===== src/rtl/ub_affine_port_scheduler.sv =====
// Iteration-domain scheduler for a two-port unified buffer. It walks a 3-level loop nest
// on the write port, then replays the same sequence on the read port RD_DELAY active cycles later.
module ub_affine_port_scheduler #(
   parameter int unsigned EXT0     = 1,
   parameter int unsigned EXT1     = 64,
   parameter int unsigned EXT2     = 64,
   parameter int unsigned II       = 1,
   parameter int unsigned WR_START = 0,
   parameter int unsigned RD_DELAY = 2,
   parameter int unsigned CW       = 16
) (
   input  logic                clk,
   input  logic                rst_n,
   input  logic                flush,
   input  logic                start,
   input  logic                stall,
   output logic                wr_wen,
   output logic [2:0][CW-1:0]  wr_ctrl_vars,
   output logic                rd_ren,
   output logic [2:0][CW-1:0]  rd_ctrl_vars,
   output logic                busy,
   output logic                done
);

   typedef enum logic [1:0] {S_IDLE, S_PRE, S_RUN, S_DRAIN} state_e;
   typedef logic [2:0][CW-1:0] vars_t;

   typedef struct packed {
      state_e        state;
      logic [CW-1:0] pre;
      vars_t         wr_cnt;
      vars_t         rd_cnt;
      logic [CW-1:0] wr_ph;
      logic [CW-1:0] rd_ph;
      logic [CW-1:0] rd_wait;
      logic          wr_left;
      logic          rd_left;
      logic          rd_arm;
      logic          wr_wen;
      logic          rd_ren;
      logic          busy;
      logic          done;
      vars_t         wr_vars;
      vars_t         rd_vars;
   } regs_t;

   regs_t r_q, r_d;
   logic  active_c, accept_c, launch_c, wr_en_c, rd_en_c;
   logic  wr_fire_c, rd_fire_c, wr_last_c, rd_last_c;

   // Advance the nest: [1] fastest, carry into [2], then into [0].
   function automatic vars_t nest_next(input vars_t c);
      vars_t n;
      n = c;
      if (c[1] != CW'(EXT1 - 1)) begin
         n[1] = c[1] + CW'(1);
      end else begin
         n[1] = '0;
         if (c[2] != CW'(EXT2 - 1)) begin
            n[2] = c[2] + CW'(1);
         end else begin
            n[2] = '0;
            n[0] = (c[0] == CW'(EXT0 - 1)) ? '0 : c[0] + CW'(1);
         end
      end
      return n;
   endfunction

   function automatic logic nest_last(input vars_t c);
      return (c[0] == CW'(EXT0 - 1)) && (c[1] == CW'(EXT1 - 1)) && (c[2] == CW'(EXT2 - 1));
   endfunction

   always_comb begin
      r_d       = r_q;
      active_c  = !stall;
      accept_c  = active_c && (r_q.state == S_IDLE) && start;
      // The first write decision is taken in the last pre-run cycle so wen lands right after it.
      launch_c  = (accept_c && (WR_START == 0)) ||
                  ((r_q.state == S_PRE) && (r_q.pre == CW'(WR_START - 1)));
      wr_en_c   = (r_q.state == S_RUN) || launch_c;
      rd_en_c   = r_q.rd_arm && (r_q.rd_wait == '0);
      wr_fire_c = active_c && wr_en_c && (r_q.wr_left || accept_c) && (r_q.wr_ph == '0);
      rd_fire_c = active_c && rd_en_c && r_q.rd_left && (r_q.rd_ph == '0);
      wr_last_c = nest_last(r_q.wr_cnt);
      rd_last_c = nest_last(r_q.rd_cnt);

      if (active_c) begin
         r_d.wr_wen = wr_fire_c;
         r_d.rd_ren = rd_fire_c;
         r_d.done   = 1'b0;

         case (r_q.state)
            S_IDLE: begin
               if (accept_c) begin
                  r_d.busy    = 1'b1;
                  r_d.wr_left = 1'b1;
                  r_d.pre     = '0;
                  r_d.state   = S_PRE;
               end
            end
            S_PRE: begin
               if (!launch_c) r_d.pre = r_q.pre + CW'(1);
            end
            default: ;
         endcase
         if (launch_c) r_d.state = S_RUN;

         if (wr_fire_c) begin
            r_d.wr_vars = r_q.wr_cnt;
            r_d.wr_cnt  = nest_next(r_q.wr_cnt);
            r_d.wr_ph   = CW'(II - 1);
            if (wr_last_c) begin
               r_d.wr_left = 1'b0;
               r_d.state   = S_DRAIN;
            end
            if (!r_q.rd_arm) begin
               r_d.rd_arm  = 1'b1;
               r_d.rd_left = 1'b1;
               r_d.rd_wait = CW'(RD_DELAY - 1);
            end
         end else if (wr_en_c && (r_q.wr_ph != '0)) begin
            r_d.wr_ph = r_q.wr_ph - CW'(1);
         end

         if (r_q.rd_arm && (r_q.rd_wait != '0)) r_d.rd_wait = r_q.rd_wait - CW'(1);

         if (rd_fire_c) begin
            r_d.rd_vars = r_q.rd_cnt;
            r_d.rd_cnt  = nest_next(r_q.rd_cnt);
            r_d.rd_ph   = CW'(II - 1);
            if (rd_last_c) r_d.rd_left = 1'b0;
         end else if (rd_en_c && (r_q.rd_ph != '0)) begin
            r_d.rd_ph = r_q.rd_ph - CW'(1);
         end

         // Last read has been presented: retire, keeping the final ctrl_vars visible.
         if ((r_q.state == S_DRAIN) && !r_q.rd_left) begin
            r_d         = '0;
            r_d.wr_vars = r_q.wr_vars;
            r_d.rd_vars = r_q.rd_vars;
            r_d.done    = 1'b1;
         end
      end

      if (flush) r_d = '0;
   end

   always_ff @(posedge clk or posedge rst_n) begin
      if (rst_n) r_q <= '0;
      else       r_q <= r_d;
   end

   // Issue and done slots are held through a stall and only presented on unstalled cycles.
   assign wr_wen       = r_q.wr_wen & ~stall;
   assign rd_ren       = r_q.rd_ren & ~stall;
   assign done         = r_q.done & ~stall;
   assign busy         = r_q.busy;
   assign wr_ctrl_vars = r_q.wr_vars;
   assign rd_ctrl_vars = r_q.rd_vars;

endmodule


===== config.mk =====
export PLATFORM = ihp-sg13g2
export DESIGN_NAME = ub_affine_port_scheduler
export DESIGN_NICKNAME = d
export VERILOG_FILES = /design/src/rtl/ub_affine_port_scheduler.sv
export SDC_FILE = /design/constraint.sdc
export NUM_CORES = 1
export LEC_CHECK = 0
export ABC_AREA = 1
export BUFFER_PORTS_ARGS = -buffer_cell sg13g2_buf_2
export CAP_MARGIN = 15
export CORE_ASPECT_RATIO = 1.75
export CORE_MARGIN = 17
export CORE_UTILIZATION = 60
export DETAILED_ROUTE_END_ITERATION = 6
export GPL_TIMING_DRIVEN = 0
export HOLD_SLACK_MARGIN = 0.08
export PLACE_DENSITY = 0.79
export SLEW_MARGIN = 20
export SYNTH_ARGS = -nofsm -noshare
export SYNTH_HDL_FRONTEND = slang
export SYNTH_SLANG_ARGS = --single-unit

===== constraint.sdc =====
create_clock -name clk -period 6.9 [get_ports clk]
set_clock_uncertainty 0.05 [all_clocks]
set_input_delay 1.035 -clock clk [delete_from_list [all_inputs] [get_ports clk]]
set_output_delay 1.035 -clock clk [all_outputs]
set_load 0.02 [all_outputs]

; Yosys cells after proc, flatten, opt, wreduce, memory -nomap -nowiden
; Cells that the tools add are included.
[classes]
addsub = 10
n_eq_ne = 21
n_mux = 41
bitwise_logic = 4
n_reduce_logical = 55
[ops]
columns = operator, count
row1 = $mux W265, 3
row2 = $mux W16, 19
row3 = $mux W48, 4
row4 = $add A16 B1 Y16 const B, 7
row5 = $logic_not A16 Y1, 5
row6 = $eq A16 B6 Y1 const B, 4
row7 = $ne A16 B6 Y1 const B, 4
row8 = $reduce_bool A16 Y1, 3
row9 = $sub A16 B1 Y16 const B, 3
row10 = $pmux W16 S2, 1
row11 = $mux W19, 1
row12 = $logic_and A1 B1 Y1, 18
row13 = $mux W18, 1
row14 = $reduce_and A3 Y1, 6
row15 = $eq A16 B16 Y1 const B, 1
row16 = $reduce_bool A4 Y1, 4
row17 = $ne A3 B2 Y1 const B, 4
row18 = $reduce_and A4 Y1, 3
row19 = $reduce_bool A3 Y1, 4
row20 = $mux W2, 5
row21 = $ne A4 B3 Y1 const B, 2
row22 = $reduce_and A2 Y1, 4
row23 = $mux W1, 7
row24 = $eq A2 B2 Y1 const B, 2
row25 = other kinds (9), 16
[word_totals]
ff_bits = 265
input_bits = 5
out_inout_bits = 100
word_cells = 155

; Longest topological paths before layout
[depth]
word_depth = 14
mapped_depth = 23
ltp_nobuf = 21

; Worst setup path after synthesis
; OpenSTA, ideal clock, no wires.
[synth_timing]
kind = input to register
startpoint = input port stall
endpoint = register r_q[234] in the netlist's numbering
setup_time_ps = 128
arrival_ps = 2275
path_slack_ps = 4447
cell_stages = 13
path_buffers = 3
cell_sequence = buf_1 -> inv_1 -> nand4_1 -> nand2b_1 -> nand2_1 -> nor3_2 -> nor2b_2 -> nor2_2 -> nor3_2 -> buf_2 -> buf_4 -> nand2_1 -> o21ai_1
[synth_via]
elab_chain_cells = 10
word_cells_on_any_way = 12
cone_classes = eq/ne: 1 / reduce/logical: 11
[synth_lines]
columns = element, line_no
row1 = "start, declared", 16  ; input logic stall,
row2 = $logic_not A1 Y1, 75  ; active_c = !stall;
row3 = $logic_and A1 B1 Y1 (2 in series), 76  ; accept_c = active_c && (r_q.state == S_IDLE) && start;
row4 = $logic_or A1 B1 Y1, 78  ; launch_c = (accept_c && (WR_START == 0)) ||
row5 = $logic_or A1 B1 Y1, 80  ; wr_en_c = (r_q.state == S_RUN) || launch_c;
row6 = $logic_and A1 B1 Y1 (3 in series), 82  ; wr_fire_c = active_c && wr_en_c && (r_q.wr_left || accept_c) && (r_q.wr_ph == '0);
row7 = $reduce_bool A3 Y1 (no line), --
row8 = $reduce_and A3 Y1 (no line) (*), --
row9 = "end signal, assigned", 150  ; else r_q <= r_d;
row10 = "end, declared", 47  ; regs_t r_q, r_d;
; Every way passes the cells marked *; elsewhere a longest branch is shown, timed or not.
; A chain may end at the register's enable or synchronous reset.

; Final worst setup path
[layout_timing]
startpoint = input port stall
endpoint = register r_q[108] in the netlist's numbering
[layout_via]
elab_chain_cells = 10
word_cells_on_any_way = 12
cone_classes = eq/ne: 1 / reduce/logical: 11
[layout_lines]
columns = element, line_no
row1 = $logic_not A1 Y1, 75
row2 = $logic_and A1 B1 Y1 (2 in series), 76
row3 = $logic_or A1 B1 Y1, 78
row4 = $logic_or A1 B1 Y1, 80
row5 = $logic_and A1 B1 Y1 (3 in series), 82
row6 = $reduce_bool A4 Y1 (no line), --
row7 = $reduce_and A3 Y1 (no line) (*), --
; Marks and branches as above.

==> results.yml <==
cells_and_area:
  layout.nets: 1943
  syn2layout_area_growth_pct: 15.30
  regArea_sq_um: 12980
  fillers: 1911
  stdcell_count: 1944
  layout_common_cells: "nand2_1 (323), dfrbpq_1 (265), o21ai_1 (238)"
  post-route-util_pct: 70.40
  drive_gt1_share_pct: 13.99
  diodes: 0
  layout.cells.most_common: "nand2_1"
  multi_input_area_sq_um: 8987
clock_tree:
  clockRootBuffer: "buf_8"
  cts_buffer_depth: 3
  cts-hold-fix-buffers: 0
  post_cts.repair.setup_buffers: 0
  htreeDepth: 3
  post_cts_resized: 0
  clkLatencyLatePin_ns: 0.30
  numCtsBuffers: 43
  cts_tree: "built"
  path_clk_slew_ns: 0.03
  cts_sinks: 265
detailed_routing:
  drtIter0Drc: 816
  metal3_length_mm: 17.75
  drt-wirelength-per-cell_um: 24.87
  vias: 11904
  metal2_length_mm: 27.30
  dr.pass1.iters: 5
  drc: 0
  wl_metal4_mm: 3.268
  routed_wl_mm: 48.35
  vias_per_cell: 6.123
  drtAntennaViolNets: 0
  highest_layer: "Metal5"
worst_setup_path:
  path_max_fanout: 8
  path_class: "in -> reg"
  start_kind: "primary input"
  crit_slowest_cell: "nor2_1"
  rrSetupSlack_ns: 3.92
  cpMostUsedCell: "buf_1"
  crit_required_ns: 7.03
  cp-end-kind: "flip-flop"
  path_cells: "buf_1, inv_1, nor2_1, inv_1, buf_1, buf_1, nand2_1, nand2_1, buf_8, buf_1, inv_2, buf_4, buf_1, nand2_1, nand2_1"
  arrival_ns: 3.12
  slowest_delay_ns: 0.33
grt:
  grt.overflow.total: 0
  grt_pass1_vias: 11429
  grt_max_degree: 9
  grt_usage_pct: 11.36
  grt_pass1_wl_mm: 76.33
  antenna_found_initial: 0
sta:
  maxSlewViolCount: 0
  fin_crit_sh_pct: 43.28
  worst_pin_slew_ns: 0.3832
  tns_ns: 0
  fanout_violations: 0
  rsz0062_at_grt: "false"
  slew_headroom_pct: 84.72
  fmax_mhz: 334.9
  period_needed_ns: 2.986
  setup_viol: 0
  fin_hold_ws_ns: 0.2245
  final_hold_viol_count: 0
pwr:
  p_total_w: 0.004232
  p_per_area_nw_per_um2: 148.8
  ir_worst_vdd_v: 0.003664
  p_leak_nw: 921.3
yosys:
  synth_area_per_cell_sq_um: 14.64
  syn-num-nets: 1690
  ys.flop_type: "dfrbpq_1"
  synthCells: 1685
  ys_seq_elements: 265
  ys_seq_area_share_pct: 52.64
  synth_cell_types: 32
  yosysWarnings: 1
  syn_area_sq_um: 24660
worst_hold_path:
  hp-class: "reg -> reg"
status:
  status: "finished clean"
die:
  fp.coreArea_sq_um: 40390
  num_rows: 70
  die_h_um: 302.2
  io_pins: 105
  fp.dieW_um: 187.3
  die-area_sq_um: 56590
  floorplan.initialDensity_pct: 61.06
  nWellTaps: 0
placement:
  numPortBuffers: 102
  place_hpwl_mm: 36.79
  place_inst: 1893
  finalWeightedCongestion: 0.4947
run:
  maxCapViolations: 0
per-stage QoR:
step           setup slack (ns)  cell area (sq um)
4_1_cts                   3.965              28430
2_1_floorplan             1.132              24660
3_5_place_dp              3.669              26360
3_3_place_gp            -0.6912              25590
6_report                  3.914              28430
5_1_grt                   3.685              28430
cells in the mapped netlist (2+ instances only):
cell	number	area, sq um
nand2_1	323	2344
dfrbpq_1	265	12980
o21ai_1	238	2159
inv_1	216	1176
nor2_1	135	979.8
buf_1	125	907.2
nand3_1	87	789.3
nor3_1	62	562.5
nand2_2	38	413.7
a21oi_1	30	272.2
nor2_2	27	293.9
nand4_1	23	250.4
xnor2_1	20	290.3
buf_4	18	261.3
nor2b_1	14	127.0
buf_2	13	117.9
buf_8	9	212.3
nor3_2	8	130.6
nand2b_1	7	63.50
nor4_1	6	65.32
a22oi_1	4	43.39
nand3b_1	3	38.10
xor2_1	3	43.55
nand2b_2	2	29.03
nor2b_2	2	25.40
cell families (layout without fill, tap and decap cells):
| group | Yosys count | after routing | synth area share (%) |
|---|---|---|---|
| AO/OA/AOI/OAI | 274 | 274 | 10.15 |
| buffers and inverters | 383 | 642 | 10.92 |
| flip-flops | 265 | 265 | 52.64 |
| AND/OR/NAND/NOR | 740 | 740 | 24.93 |
| XOR/XNOR | 23 | 23 | 1.354 |
metal layers:
metal / track usage [%] / up-vias
Metal1: - / 6028
Metal4: 0.5601 / 2
Metal2: 33.35 / 5450
Metal3: 14.14 / 424
Metal5: 0 / -
critical path, delay by kind of cell:
family | cells | cell delay [ns]
buffers and inverters | 10 | 1.40
and+or+nand+nor | 5 | 0.69
final cells by class:
cell class	instances	share of cell area [%]
multi-input combinational	1037	31.61
timing repair buffer	208	5.960
buffer	165	5.271
clock inverter	1	0.01914
clock buffer	50	7.287
inverter	218	4.199
sequential	265	45.66
where the power goes:
| group | internal (W) | total (W) | switching [W] |
|---|---|---|---|
| Clock | 0.000955 | 0.00143 | 0.000469 |
| Combinational | 0.000180 | 0.000516 | 0.000335 |
| Sequential | 0.00224 | 0.00229 | 0.0000502 |
| Total | 0.00338 | 0.00423 | 0.000855 |
worst paths after layout:
| kind | start | endpoint | cells past startpoint |
|---|---|---|---|
| worst max-delay path | stall | r_q[108] | 15 |
| worst min-delay path | r_q[118] | r_q[118] | 2 |
| worst max register to register | r_q[103] | r_q[194] | 25 |
| worst min register to register | r_q[118] | r_q[118] | 2 |
| max in group asynchronous | rst_n | r_q[225] | 7 |
| min in group asynchronous | rst_n | r_q[192] | 4 |
registers in the layout, summed over array words and instances, names as in the netlist:
register	flops
wr_ctrl_vars	48
busy	1
rd_ctrl_vars	48
r_q	168
Power figures use the tool's default switching activity.
